**config.mk**
```make
export PLATFORM = ihp-sg13g2
export DESIGN_NAME = mux4_scan_ctrl
export DESIGN_NICKNAME = d
export VERILOG_FILES = /design/src/rtl/mux4_scan_pkg.sv /design/src/rtl/mux4_next_ch.sv /design/src/rtl/mux4_scan_ctrl.sv
export SDC_FILE = /design/constraint.sdc
export NUM_CORES = 1
export LEC_CHECK = 0
export BUFFER_PORTS_ARGS = -buffer_cell sg13g2_buf_2
export CAP_MARGIN = 20
export CORE_AREA = 25 25 88 91
export DETAILED_ROUTE_END_ITERATION = 8
export DIE_AREA = 0 0 113 116
export PLACE_DENSITY = 0.72
export SLEW_MARGIN = 10
export SYNTH_ARGS = -nofsm -noshare
export SYNTH_HDL_FRONTEND = slang
export SYNTH_SLANG_ARGS = --single-unit
export TNS_END_PERCENT = 30
```
**constraint.sdc**
```tcl
create_clock -name clk -period 1.16 [get_ports clk]
set_input_delay 0.116 -clock clk [delete_from_list [all_inputs] [get_ports clk]]
set_output_delay 0.116 -clock clk [all_outputs]
set_load 0.1 [all_outputs]
```
**src/rtl/mux4_scan_pkg.sv**
```systemverilog
// mux4_scan_pkg: shared state, width and frame definitions for the mux scan controller
package mux4_scan_pkg;
  localparam int NUM_CH = 4;
  localparam int SEL_W = 2;
  typedef enum logic [1:0] {IDLE, SCAN, DONE} state_e;
  typedef logic [NUM_CH-1:0] frame_t;
endpackage

```
**src/rtl/mux4_next_ch.sv**
```systemverilog
// mux4_next_ch: lowest enabled channel overall (from_start) or lowest enabled channel above cur
module mux4_next_ch
  import mux4_scan_pkg::*;
(
  input  logic [NUM_CH-1:0] mask,
  input  logic [SEL_W-1:0]  cur,
  input  logic              from_start,
  output logic [SEL_W-1:0]  nxt,
  output logic              found
);
  always_comb begin
    nxt = '0;
    found = 1'b0;
    for (int k = NUM_CH - 1; k >= 0; k--)
      if (mask[k] && (from_start || k > int'(cur))) begin
        nxt = SEL_W'(k);
        found = 1'b1;
      end
  end
endmodule

```
**src/rtl/mux4_scan_ctrl.sv**
```systemverilog
// mux4_scan_ctrl: drives 4:1 mux selects over enabled channels, samples y into a frame, valid/ready out
// MUX4_SCAN_CONT_EN: after each frame handshake, re-latch mask/dwell and rescan without returning to IDLE
module mux4_scan_ctrl
  import mux4_scan_pkg::*;
#(
  parameter int DW = 4,
  parameter int NUM_CH = 4
) (
  input  logic                          clk,
  input  logic                          rst,
  input  logic                          start,
  input  logic [mux4_scan_pkg::NUM_CH-1:0] ch_mask,
  input  logic [DW-1:0]                 dwell,
  input  logic                          y,
  output logic                          s1,
  output logic                          s0,
  output logic                          busy,
  output logic                          out_valid,
  output logic [mux4_scan_pkg::NUM_CH-1:0] out_data,
  input  logic                          out_ready
);
  if (NUM_CH != mux4_scan_pkg::NUM_CH) begin : g_bad_num_ch
    $error("mux4_scan_ctrl: NUM_CH must be 4");
  end
`ifdef MUX4_SCAN_CONT_EN
  localparam bit CONT = 1'b1;
`else
  localparam bit CONT = 1'b0;
`endif
  state_e            state_q;
  logic [SEL_W-1:0]  sel_q;
  logic [DW-1:0]     cnt_q;
  logic [DW-1:0]     dwell_q;
  frame_t            mask_q;
  frame_t            frame_q;
  logic              valid_q;
  logic              from_start;
  logic              launch;
  logic              found;
  logic [SEL_W-1:0]  nxt;
  // Outside SCAN the only pick ever needed is the first channel of a fresh mask
  assign from_start = state_q != SCAN;
  assign launch = (state_q == IDLE && start) || (CONT && state_q == DONE && out_ready);
  mux4_next_ch u_next (
    .mask       (from_start ? ch_mask : mask_q),
    .cur        (sel_q),
    .from_start (from_start),
    .nxt        (nxt),
    .found      (found)
  );
  always_ff @(posedge clk or posedge rst)
    if (rst) begin
      state_q <= IDLE;
      sel_q   <= '0;
      cnt_q   <= '0;
      dwell_q <= '0;
      mask_q  <= '0;
      frame_q <= '0;
      valid_q <= 1'b0;
    end else if (launch) begin
      mask_q  <= ch_mask;
      dwell_q <= dwell;
      frame_q <= '0;
      cnt_q   <= found ? dwell : '0;
      sel_q   <= found ? nxt : sel_q;
      state_q <= found ? SCAN : DONE;
      valid_q <= !found;
    end else if (state_q == SCAN) begin
      if (cnt_q != '0) begin
        cnt_q <= cnt_q - 1'b1;
      end else begin
        frame_q[sel_q] <= y;
        cnt_q   <= found ? dwell_q : '0;
        sel_q   <= found ? nxt : sel_q;
        state_q <= found ? SCAN : DONE;
        valid_q <= !found;
      end
    end else if (state_q == DONE && out_ready) begin
      state_q <= IDLE;
      valid_q <= 1'b0;
    end
  assign {s1, s0}  = sel_q;
  assign busy      = state_q != IDLE;
  assign out_valid = valid_q;
  assign out_data  = frame_q;
endmodule

```
==> results.md, run 1 <==
Die:
- The number of standard-cell rows in the floorplan is 17.
- For this configuration, the core starts out at a cell density of 46.11%.
- The die extent in y is 116 um.
- The area enclosed by the die boundary is 0.01311 mm^2.
- The floorplan step defined a core boundary enclosing 0.004010 mm^2.
- The number of well-tap cells placed is 0.
- From left edge to right edge, the die measures 113 um.
- The number of top-level pins is 21.

Clock tree:
- The hold buffer count at CTS is 0.
- The number of setup buffers added after CTS is 0.
- The later pin in the worst-skew pair is clocked with a latency of 0.20 ns.
- The TritonCTS buffer count is 5.
- The number of buffers on the longest clock path is 2.
- The deepest level of the CTS H-tree is 2.
- TritonCTS built the clock tree.
- The clock sink total is 19.
- The clock tree root driver cell is sg13g2_buf_2.
- Clock-pin slew was measured on the worst setup and hold paths at 0.06 ns.

Layout:
- The library cell used most frequently in the layout, excluding fill and tap cells, is sg13g2_buf_2.
- The footprint of the multi-input gates is 832.8 um^2.
- In the layout the commonest cells are 25 x sg13g2_buf_2, 16 x sg13g2_dfrbpq_1, 14 x sg13g2_o21ai_1.
- The area taken by flip-flops and latches is 936.2 um^2.
- After filler insertion, the fill cell instance count of the layout stands at 251.
- The final antenna diode count is 0.
- The area added between synthesis and finish is 16.29%.
- The net count of the finished layout is 160.
- After the flow finishes, the layout carries non-filler instances totaling 148.
- The ratio of cells with drive above 1 in the final layout is 22.30%.

Route:
- In this run, the number of DRC markers left after iteration 0 of detailed routing was 80.
- The detailed-routing iteration count for the pre-antenna-repair pass is 4.
- After detailed routing, the average wire length per cell comes to 23.95 um.
- Dividing the detail-routed via count by the number of cells gives 5.986.
- The remaining design rule violation count is 0.
- Across all layers, the routed design uses 886 vias.
- The residual antenna-violating net count after detailed routing is 0.
- For this block, the routed nets add up to 3.544 mm of wire.

Logic synthesis:
- The share of the synthesized area in the top cell type is 50.35%.
- The synthesized netlist occupies a cell area of 0.001849 mm^2.
- Averaged over all synthesized cells, the footprint is 16.51 um^2.
- For this run, the number of Yosys warnings is 1.
- By area the synthesized netlist is led by sg13g2_dfrbpq_1 50%, sg13g2_mux2_1 6.9%, sg13g2_o21ai_1 6.9%.
- The gate count after technology mapping is 112.
- The number of unique standard cell types used by synthesis is 24.
- The synthesized design spends more area on one cell type than any other, namely sg13g2_dfrbpq_1.
- The post-synthesis register bit count is 19.
- The net count after synthesis is 125.
- For this run, the register share of the synthesized area comes to 50.35%.

Worst setup path:
- Walking the worst path, the cells encountered are nor2b_2, nor3_1, a22oi_1, nand2b_1, mux2_1.
- Data on the critical path is required at its endpoint by 1.25 ns.
- The category of the worst setup path launch point is a flip-flop.
- In this run the worst path has a maximum fanout of 6.
- The cell family with the largest share of critical-path delay is simple AND/OR/NAND/NOR gates.
- The worst register-to-register path has a setup slack of 0.06 ns.
- On the critical path, the stage with the largest delay is an instance of sg13g2_dfrbpq_1.
- The type of the worst setup path is reg -> reg.
- The endpoint arrival time on the critical path is 1.18 ns.
- The critical path capture point type is a flip-flop.
- The sum of buffers and inverters on the critical path is 0.
- The delay contributed by the slowest stage of the critical path is 0.25 ns.

Timing:
- Setup repair after global routing could not meet its margin everywhere.
- The final number of setup-violating endpoints is 0.
- The maximum achievable frequency is 912.1 MHz.
- At the pin with the least slew margin, the transition time is 0.3355 ns.
- The number of max-slew violations in the final report was 0.
- The max-fanout violation count is 0.
- Subtracting the final worst setup slack from the clock period gives 1.096 ns.
- The portion of the clock cycle consumed by the worst path in the final layout is 94.51%.
- The final worst-path setup slack is 0.06364 ns.
- The final hold violation count is 0.
- The hold slack is 0.09388 ns.
- The largest clock skew in the final design is 0.01065 ns.
- The summed negative setup slack over all endpoints is 0 ns.
- The normalized max-slew margin is 86.62%.

Power and ir drop:
- IR analysis of the VDD net gives a maximum drop of 3021 uV.
- Dividing total power by cell area gives a power density of 537.8 mW/mm^2.
- The sequential share of power is 72.7%.
- The share of power burned in combinational logic is 5.3%.
- The switching component of the power is 190.4 uW.
- The clock network fraction of total power is 22.0%.
- Net switching is 16.47% of the power.
- The total internal power is 965.8 uW.
- The reported leakage power is 0.1225 uW.

Run status:
- The flow ran to the end, and the final reports show no timing, DRC or antenna violations.

GRT:
- The number of antenna violations at the first check in global routing came to 0.
- Global routing used 6.383% of the available Metal3 tracks.
- For this run the aggregate overflow at the end of global routing stands at 0.
- Global routing consumed, on the Metal4 layer, 0% of the routing resources.
- The overall track demand over capacity in global routing is 4.157%.
- The routing usage on Metal2 is 10.65%.
- The first global-routing pass estimated 5.860 mm of wire.
- The via count of the first global-routing pass is 953.
- After global routing, the most crowded layer is Metal2.
- Entering global routing, the biggest net connects 9 pins.

Run:
- Across the run, the number of max-cap violations was 0.

Placed design:
- The final weighted congestion in routability-driven placement is 0.4835.
- The pre-CTS setup slack is 0.1035 ns.
- In this run, placement finished with an instance count of 140.
- The quantity of I/O buffers inserted on ports is 20.
- The half-perimeter wire length after placement is 2.750 mm.

Worst hold path:
- The tightest min-delay check is of the in -> reg type.
-- power groups by stage --
stage	Combinational, uW	Sequential, uW	Clock [uW]
2_1_floorplan	16.4	871	0
3_3_place_gp	59.9	854	0
3_5_place_dp	61.1	854	0
4_1_cts	61.7	840	258
5_1_grt	66.3	838	290
6_report	61.1	840	255
-- worst paths after layout --
| kind | start | to | cells after the start |
|---|---|---|---|
| max | state_q[0]$_DFFE_PP0P_ | sel_q[0]$_DFFE_PP0P_ | 5 |
| min | dwell[2] | dwell_q[2]$_DFFE_PP0P_ | 3 |
| max reg2reg | state_q[0]$_DFFE_PP0P_ | sel_q[0]$_DFFE_PP0P_ | 5 |
| min reg2reg | out_data[3]$_DFFE_PP0P_ | out_data[3]$_DFFE_PP0P_ | 2 |
| max in group asynchronous | rst | cnt_q[1]$_DFFE_PP0P_ | 3 |
| min in group asynchronous | rst | out_data[2]$_DFFE_PP0P_ | 2 |
-- repair_timing --
action,CTS,global route
endpoints found under the setup margin,0,3
endpoints found under the hold margin,0,0
gates resized for setup,0,1
-- registers in the layout (all words and copies together) (netlist names) --
signal and count:
dwell_q 4, out_data 4, state_q 1, out_valid 1, sel_q 2, mask_q 3
cnt_q 4
-- logic make-up after synthesis --
logic type / synth area share, %
mux: 6.870
flops: 50.35
xor+xnor: 0.7852
simple gates: 20.91
buf+inv: 4.711
compound gates: 16.38
-- metal layers --
layer | up-vias | routed length [um]
Metal5 | - | 0
Metal4 | 0 | 36
Metal3 | 12 | 1531
Metal2 | 404 | 1976
Metal1 | 470 | -
-- through the flow --
step / utilization (%) / area (um^2) / power [uW]
detailed placement: 51.95 / 2083 / 915.2
finish: 53.62 / 2150 / 1156
global placement: 51.95 / 2083 / 913.7
global route: 53.62 / 2150 / 1195
floorplan: - / 1854 / 887.8
CTS: 53.57 / 2148 / 1160
-- cell usage after synthesis --
library cell     number
sg13g2_a21o_1         4
sg13g2_a21oi_1        5
sg13g2_a221oi_1       1
sg13g2_a22oi_1        6
sg13g2_and2_1         5
sg13g2_buf_2          1
sg13g2_buf_8          1
sg13g2_dfrbpq_1      19
sg13g2_inv_1         10
sg13g2_mux2_1         7
sg13g2_nand2_1        7
sg13g2_nand2b_1       7
sg13g2_nand3_1        5
sg13g2_nand3b_1       1
sg13g2_nand4_1        1
sg13g2_nor2_1         8
sg13g2_nor2_2         1
sg13g2_nor2b_1        2
sg13g2_nor2b_2        1
sg13g2_nor3_1         3
sg13g2_nor4_2         1
sg13g2_o21ai_1       14
sg13g2_or2_1          1
sg13g2_xnor2_1        1
-- layout make-up --
| class | count | share of cell area (%) |
|---|---|---|
| timing repair buffer | 30 | 12.15 |
| multi-input combinational | 81 | 38.73 |
| clock buffer | 7 | 2.785 |
| inverter | 10 | 2.532 |
| sequential | 19 | 43.54 |
| clock inverter | 1 | 0.2532 |
-- worst reg2reg max path, stage delays in order, from the launching register on --
cell,delay [ns]
sg13g2_dfrbpq_1,0.25
sg13g2_nor2b_2,0.17
sg13g2_nor3_1,0.07
sg13g2_a22oi_1,0.20
sg13g2_nand2b_1,0.15
sg13g2_mux2_1,0.15
(Power assumes the default switching activity.)
==> run 2: changes to the inputs <==
--- a/config.mk
+++ b/config.mk
@@ -5,12 +5,13 @@
 export SDC_FILE = /design/constraint.sdc
 export NUM_CORES = 1
 export LEC_CHECK = 0
+export ABC_AREA = 1
 export BUFFER_PORTS_ARGS = -buffer_cell sg13g2_buf_2
 export CAP_MARGIN = 20
 export CORE_AREA = 25 25 88 91
 export DETAILED_ROUTE_END_ITERATION = 8
 export DIE_AREA = 0 0 113 116
-export PLACE_DENSITY = 0.72
+export PLACE_DENSITY = 0.74
 export SLEW_MARGIN = 10
 export SYNTH_ARGS = -nofsm -noshare
 export SYNTH_HDL_FRONTEND = slang
==> results.md, run 2 <==
Logic synthesis:
- The sequential fraction of the synthesis area came to 48.26% (-2.1 points).
- The post-synth design cell area is 0.001929 mm^2 (+4.3%).
- The number of warnings reported in the yosys synthesis log is 1 (unchanged).
- The share of the synthesized area in the top cell type is 48.26% (-2.1 points).
- Ranked by instance count, the synthesized netlist is headed by 35 x sg13g2_nand2_1, 19 x sg13g2_dfrbpq_1, 11 x sg13g2_a21oi_1, 9 x sg13g2_inv_1, 9 x sg13g2_nor2_1.
- Ranked by total cell area, the synthesized netlist is headed by sg13g2_dfrbpq_1 48%, sg13g2_nand2_1 13%, sg13g2_mux2_1 5.6%.
- The net count after synthesis is 142 (+14%).
- The mean cell area of the mapped netlist is 14.95 um^2 (-9.4%).
- The post-synthesis register bit count is 19 (unchanged).
- The most used flip-flop cell after synthesis is sg13g2_dfrbpq_1.
- The number of unique standard cell types used by synthesis came to 21 (-13%).
- The gate count after technology mapping is 129 (+15%).
- The cell with the most instances after synthesis is sg13g2_nand2_1.
- The cell type contributing the most total cell area after synthesis is sg13g2_dfrbpq_1.

Placed design:
- The final weighted congestion in routability-driven placement is 0.5100 (+5.5%).
- The number of cells after detailed placement is 153 (+9.3%).
- The quantity of I/O buffers inserted on ports is 20 (unchanged).
- The area of placed instances came to 0.002161 mm^2 (+3.7%).
- The half-perimeter wire length after placement came to 2.861 mm (+4.0%).
- The pre-CTS setup slack is 0.01856 ns (-0.08493 ns).

Route:
- The final wirelength came to 3.475 mm (-1.9%).
- The number of DRC violations after detailed-routing iteration 0 is 34 (-57%).
- The routed length per placed instance was 21.06 um (-12%).
- The detailed-routing iteration count for the pre-antenna-repair pass is 4 (unchanged).
- The detailed-route vias per instance is 5.600 (-6.5%).
- The remaining design rule violation count came to 0 (unchanged).
- The residual antenna-violating net count after detailed routing is 0 (unchanged).
- The via count was 924 (+4.3%).

Clock tree:
- The clock tree root driver cell is sg13g2_buf_2.
- The clock slew at the register clock pins of the worst setup and hold paths is 0.06 ns (about the same).
- The CTS tree is done.
- The number of buffers on the longest clock path is 2 (unchanged).
- The TritonCTS buffer count is 5 (unchanged).
- The clock sink total was 19 (unchanged).
- The deepest level of the CTS H-tree is 2 (unchanged).
- The clock insertion delay at the later pin of the skew report came to 0.20 ns (about the same).

Timing:
- The largest clock skew in the final design is 0.005962 ns (-0.004684 ns).
- The final hold violation count is 0 (unchanged).
- The portion of the clock cycle consumed by the worst path in the final layout is 95.74% (+1.2 points).
- Setup repair after global routing could not meet its margin everywhere.
- The actual slew at the worst max-slew pin was 0.2305 ns (-0.1050 ns).
- The final number of setup-violating endpoints is 0 (unchanged).
- The minimum period implied by the final worst setup slack was 1.111 ns (+0.01427 ns).
- The maximum achievable frequency is 900.4 MHz (-1.3%).
- The summed negative setup slack over all endpoints was 0 ns (unchanged).
- The max-fanout violation count was 0 (unchanged).
- The number of max-slew violations in the final report is 0 (unchanged).
- The final worst-path setup slack came to 0.04937 ns (-0.01427 ns).
- The normalized max-slew margin is 90.81% (+4.2 points).

Layout:
- The design area is 0.002259 mm^2 (+5.1%).
- The filler cell count in the final layout came to 241 (-4.0%).
- The share of the core filled with cells in the final layout is 56.33% (+2.7 points).
- The ratio of cells with drive above 1 in the final layout is 32.12% (+9.8 points).
- The most common cell after layout, fill and taps aside is sg13g2_nand2_1.
- The number of cells in the finished layout apart from fillers was 165 (+11%).
- The final antenna diode count came to 0 (unchanged).
- The count of nets after finishing came to 177 (+11%).
- Leaving out fill and tap cells, the most frequent cells in the layout are 34 x sg13g2_nand2_1, 25 x sg13g2_buf_2, 14 x sg13g2_dfrbpq_1.
- The area growth from synthesis to layout is 17.12%.

Worst setup path:
- The endpoint required time on the critical path is 1.24 ns (about the same).
- The category of the worst setup path launch point is a flip-flop.
- The number of cells on the worst reg-to-reg path is 11 (+6).
- The endpoint arrival time on the critical path is 1.19 ns (about the same).
- The critical path is of the reg -> reg type.
- The critical path capture point type is a flip-flop.
- The biggest fanout along the worst timing path is 6 (unchanged).

Die:
- The starting density of the core is 48.10% (+2.0 points).
- The number of standard-cell rows in the floorplan was 17 (unchanged).
- The die extent in y is 116 um (unchanged).
- The core region area is 0.004010 mm^2 (unchanged).
- The number of well-tap cells placed is 0 (unchanged).
- The width of the die is 113 um (unchanged).
- The number of top-level pins was 21 (unchanged).
- The area enclosed by the die boundary is 0.01311 mm^2 (unchanged).

GRT:
- The overall track demand over capacity in global routing is 4.000% (-0.16 points).
- The largest net degree at the start of global routing is 9 (unchanged).
- The number of antenna violations at the first check in global routing came to 0 (unchanged).
- The first-pass GRT wire length came to 5.688 mm (-2.9%).
- The via count of the first global-routing pass is 951 (-0.21%).
- The total congestion overflow after global routing is 0 (unchanged).

Run status:
- The flow ran to the end, and the final reports show no timing, DRC or antenna violations.

Run:
- The count of max-cap constraint violations is 0 (unchanged).

Power and ir drop:
- The areal power density over the cells was 1444 mW/mm^2 (+170%).
- The reported leakage power is 0.1174 uW (-4.2%).
- The peak supply drop was 8084 uV (+170%).

Worst hold path:
- The count of cells along the worst hold path is 2 (-1).
- In this run the worst hold path is classified as in -> reg.
## run 2: stage by stage
step | total power, uW | hold WS (ns)
finish | 3262 | 0.1182
CTS | 3255 | 0.1108
detailed placement | 2993 | 0.2961
global placement | 2954 | 0.2924
global route | 3473 | 0.08567
floorplan | 2693 | 0.2280
## run 2: cell type report
class                           count  area (um^2)  area share, %
Clock inverter                      1        5.443         0.2410
Timing Repair Buffer               29        246.8          10.92
Multi-Input combinational cell     95        914.5          40.48
Clock buffer                        7        59.88          2.651
Sequential cell                    19        939.9          41.61
Inverter                           14        92.53          4.096
## run 2: logic make-up (layout without fill, tap and decap cells)
family / count (synthesis) / after routing / synth area share (%)
multiplexers: 6 / 6 / 5.644
AO/OA/AOI/OAI: 19 / 19 / 9.595
flip-flops: 19 / 19 / 48.26
buffers and inverters: 15 / 51 / 5.080
AND/OR/NAND/NOR: 70 / 70 / 31.42
## run 2: worst max-delay path, stage by stage (launching register included)
cell             delay (ns)
sg13g2_dfrbpq_2        0.22
sg13g2_inv_4           0.04
sg13g2_nor2_2          0.11
sg13g2_nor2b_1         0.08
sg13g2_nor3_2          0.13
sg13g2_nand2_2         0.12
sg13g2_nand2_1         0.06
sg13g2_nand2_1         0.05
sg13g2_nand2_1         0.04
sg13g2_nand2_1         0.04
sg13g2_nand2_1         0.04
sg13g2_a21oi_2         0.05
## run 2: path summary, 6_finish.rpt
check	startpoint	endpoint	slack, ns
setup / recovery	state_q[0]$_DFFE_PP0P_	cnt_q[2]$_DFFE_PP0P_	0.05
hold / removal	dwell[1]	dwell_q[1]$_DFFE_PP0P_	0.12
setup reg to reg	state_q[0]$_DFFE_PP0P_	cnt_q[2]$_DFFE_PP0P_	0.05
hold reg to reg	out_data[1]$_DFFE_PP0P_	out_data[1]$_DFFE_PP0P_	0.31
max in group asynchronous	rst	mask_q[1]$_DFFE_PP0P_	0.67
min in group asynchronous	rst	cnt_q[1]$_DFFE_PP0P_	0.19
## run 2: layer usage
layer / routed length (um) / up-vias / GRT usage [%]
Metal1: - / 497 / -
Metal2: 1788 / 410 / 9.775
Metal3: 1605 / 17 / 6.523
Metal4: 81 / 0 / 0
Metal5: 0 / - / 0
## run 2: report_power, final
group | switching, uW | total, uW | internal, uW
clock network | 143 | 250 | 107
registers | 143 | 1470 | 1330
logic | 1020 | 1540 | 521
## run 2: repair_timing
action	in CTS	in global routing
setup buffers	1	3
endpoints found under the setup margin	1	10
pin swaps	1	3
resized for setup	0	2
hold buffers	0	0
==> run 3: changes to the inputs <==
--- a/config.mk
+++ b/config.mk
@@ -12,6 +12,7 @@
 export DETAILED_ROUTE_END_ITERATION = 8
 export DIE_AREA = 0 0 113 116
 export PLACE_DENSITY = 0.74
+export SETUP_SLACK_MARGIN = 0.2
 export SLEW_MARGIN = 10
 export SYNTH_ARGS = -nofsm -noshare
 export SYNTH_HDL_FRONTEND = slang
==> results.md, run 3 (synthesis results as in run 2) <==
Power and ir drop:
- The switching component of the power is 1439 uW (+10%).
- The peak supply drop is 9431 uV (+17%).
- The reported leakage power is 0.1108 uW (-5.6%).
- The share of power burned in combinational logic came to 51.1% (+4.0 points).
- The areal power density over the cells is 1438 mW/mm^2 (-0.43%).
- The total internal power was 2091 uW (+6.7%).
- The net switching share of the total power is 40.76% (+0.82 points).
- The power after layout came to 3530 uW (+8.2%).
- The clock network fraction of total power is 7.2% (-0.5 points).
- The sequential share of power came to 41.7% (-3.5 points).

Route:
- The Metal2 wire length is 2.153 mm (+20%).
- The sum of Metal3 wire segment lengths after detailed routing is 1.695 mm (+5.6%).
- The detailed-route vias per instance was 5.506 (-1.7%).
- The via count is 991 (+7.3%).
- The detailed-routed wire length on Metal4 is 146 um (+80%).
- The residual antenna-violating net count after detailed routing came to 0 (unchanged).
- The remaining design rule violation count is 0 (unchanged).
- The number of DRC violations after detailed-routing iteration 0 came to 72 (+110%).
- The routed length per placed instance is 22.19 um (+5.4%).
- The detailed-routing iteration count for the pre-antenna-repair pass came to 4 (unchanged).
- The final wirelength is 3.995 mm (+15%).

Worst setup path:
- The worst setup path is launched from a flip-flop.
- The critical path is of the reg -> reg type.
- The endpoint arrival time on the critical path is 1.22 ns (+0.03 ns).
- The endpoint required time on the critical path is 1.24 ns (about the same).
- The number of cells on the worst reg-to-reg path was 12 (+1).
- The biggest fanout along the worst timing path came to 6 (unchanged).
- The critical path capture point type is a flip-flop.

Clock tree:
- The clock slew at the register clock pins of the worst setup and hold paths is 0.06 ns (about the same).
- The number of buffers on the longest clock path is 2 (unchanged).
- TritonCTS built the clock tree.
- The TritonCTS buffer count is 5 (unchanged).
- The clock tree root driver cell is sg13g2_buf_2.
- The deepest level of the CTS H-tree came to 2 (unchanged).
- The clock sink total is 19 (unchanged).
- The clock insertion delay at the later pin of the skew report is 0.20 ns (about the same).
- The hold buffer count at CTS was 0 (unchanged).

Layout:
- The area taken by flip-flops and latches is 941.7 um^2 (+0.19%).
- The number of cells in the finished layout apart from fillers is 180 (+9.1%).
- The filler cell count in the final layout is 221 (-8.3%).
- The final antenna diode count is 0 (unchanged).
- In the layout the commonest cells are 27 x sg13g2_buf_2, 26 x sg13g2_nand2_1, 23 x sg13g2_buf_1.
- The area added between synthesis and finish is 27.28%.
- The ratio of cells with drive above 1 in the final layout is 41.67% (+9.5 points).
- The share of the core filled with cells in the final layout is 61.22% (+4.9 points).
- The count of nets after finishing is 192 (+8.5%).
- The most common cell after layout, fill and taps aside is sg13g2_buf_2.
- The footprint of the multi-input gates is 976.1 um^2 (+6.7%).

Timing:
- The final worst-path setup slack came to 0.02195 ns (-0.02742 ns).
- The minimum period implied by the final worst setup slack is 1.138 ns (+0.02742 ns).
- The portion of the clock cycle consumed by the worst path in the final layout is 98.11% (+2.4 points).
- The summed negative setup slack over all endpoints is 0 ns (unchanged).
- The largest clock skew in the final design is 0.01079 ns (+0.004832 ns).
- The actual slew at the worst max-slew pin was 0.2182 ns (-0.01231 ns).
- The maximum achievable frequency is 878.7 MHz (-2.4%).
- The normalized max-slew margin came to 91.30% (+0.49 points).
- The final hold violation count is 0 (unchanged).
- The number of max-slew violations in the final report is 0 (unchanged).
- Setup repair after global routing could not meet its margin everywhere.
- The max-fanout violation count came to 0 (unchanged).
- The final number of setup-violating endpoints was 0 (unchanged).

Die:
- The core region area was 0.004010 mm^2 (unchanged).
- The width of the die was 113 um (unchanged).
- The die extent in y was 116 um (unchanged).
- The starting density of the core is 48.10% (unchanged).
- The number of well-tap cells placed is 0 (unchanged).
- The number of standard-cell rows in the floorplan is 17 (unchanged).
- The number of top-level pins was 21 (unchanged).
- The area enclosed by the die boundary is 0.01311 mm^2 (unchanged).

GRT:
- The overall track demand over capacity in global routing came to 4.297% (+0.30 points).
- The first-pass GRT wire length is 6.163 mm (+8.4%).
- The number of antenna violations at the first check in global routing came to 0 (unchanged).
- The total congestion overflow after global routing is 0 (unchanged).
- The largest net degree at the start of global routing is 9 (unchanged).
- The via count of the first global-routing pass was 991 (+4.2%).

Worst hold path:
- The count of cells along the worst hold path is 2 (unchanged).
- The min-delay analysis places its worst path in the category in -> reg.

Run status:
- The flow ran to the end, and the final reports show no timing, DRC or antenna violations.

Placed design:
- The number of cells after detailed placement is 153 (unchanged).
- The final weighted congestion in routability-driven placement is 0.5100 (unchanged).
- The pre-CTS setup slack is 0.01386 ns (-0.004701 ns).
- The half-perimeter wire length after placement came to 2.967 mm (+3.7%).
- The quantity of I/O buffers inserted on ports is 20 (unchanged).

Run:
- The count of max-cap constraint violations is 0 (unchanged).
## run 3: cell types whose count changed in the layout (fill, tap and decap cells not counted), moves of 2 or more
cell            change
sg13g2_buf_1       +12
sg13g2_a21oi_2      +4
sg13g2_nand2_1      -8
sg13g2_inv_1        -3
sg13g2_nand2_2      +8
sg13g2_nor2_1       -2
sg13g2_inv_4        +2
sg13g2_buf_2        +2
sg13g2_nor2_2       +2
sg13g2_a21oi_1      -4
## run 3: layout make-up
type | count | share of cell area [%]
Clock buffer | 7 | 2.439
Clock inverter | 1 | 0.2217
Inverter | 14 | 4.287
Multi-Input combinational cell | 95 | 39.76
Sequential cell | 19 | 38.36
Timing Repair Buffer | 44 | 14.93
## run 3: power groups by stage
stage / sequential [uW] / combinational [uW] / clock, uW
after global placement: 1480 / 1480 / 0
after global routing: 1500 / 1960 / 297
after detailed placement: 1490 / 1510 / 0
after floorplan: 1800 / 897 / 0
after CTS: 1470 / 1630 / 266
final: 1470 / 1800 / 255
## run 3: path summary, 6_finish.rpt
path	from	end	slack (ns)
min in group asynchronous	rst	cnt_q[1]$_DFFE_PP0P_	0.19
hold reg to reg	mask_q[1]$_DFFE_PP0P_	mask_q[1]$_DFFE_PP0P_	0.31
max in group asynchronous	rst	out_data[3]$_DFFE_PP0P_	0.67
setup reg to reg	state_q[0]$_DFFE_PP0P_	cnt_q[1]$_DFFE_PP0P_	0.02
setup / recovery	state_q[0]$_DFFE_PP0P_	cnt_q[1]$_DFFE_PP0P_	0.02
hold / removal	ch_mask[3]	mask_q[3]$_DFFE_PP0P_	0.11
## run 3: worst max-delay path, cell delays in order (launching register included)
cell and delay, ns:
sg13g2_dfrbpq_2 0.22, sg13g2_inv_4 0.03, sg13g2_nor2_2 0.12, sg13g2_buf_1 0.11, sg13g2_a21oi_2 0.06, sg13g2_nor2_2 0.07
sg13g2_nand2_2 0.11, sg13g2_inv_2 0.06, sg13g2_nor2_2 0.07, sg13g2_nand2_2 0.04, sg13g2_nand2_1 0.05, sg13g2_nand2_1 0.04
sg13g2_nand2_1 0.05
## run 3: through the flow
stage	hold slack, ns	cell area [um^2]
finish	0.1084	2455
global route	0.09020	2455
CTS	0.1016	2332
detailed placement	0.2940	2161
global placement	0.2923	2161
floorplan	0.2280	1967
## run 3: metal layers
layer / global-route usage (%) / share of wire (%)
Metal3: 6.579 / 42
Metal2: 11.04 / 54
Metal5: 0 / 0
Metal4: 0 / 3.7
## run 3: timing repair
action                                  CTS  global route
pin swaps                                 8            17
endpoints found under the setup margin   18            20
resized for setup                         8            18
setup buffers                            11             8
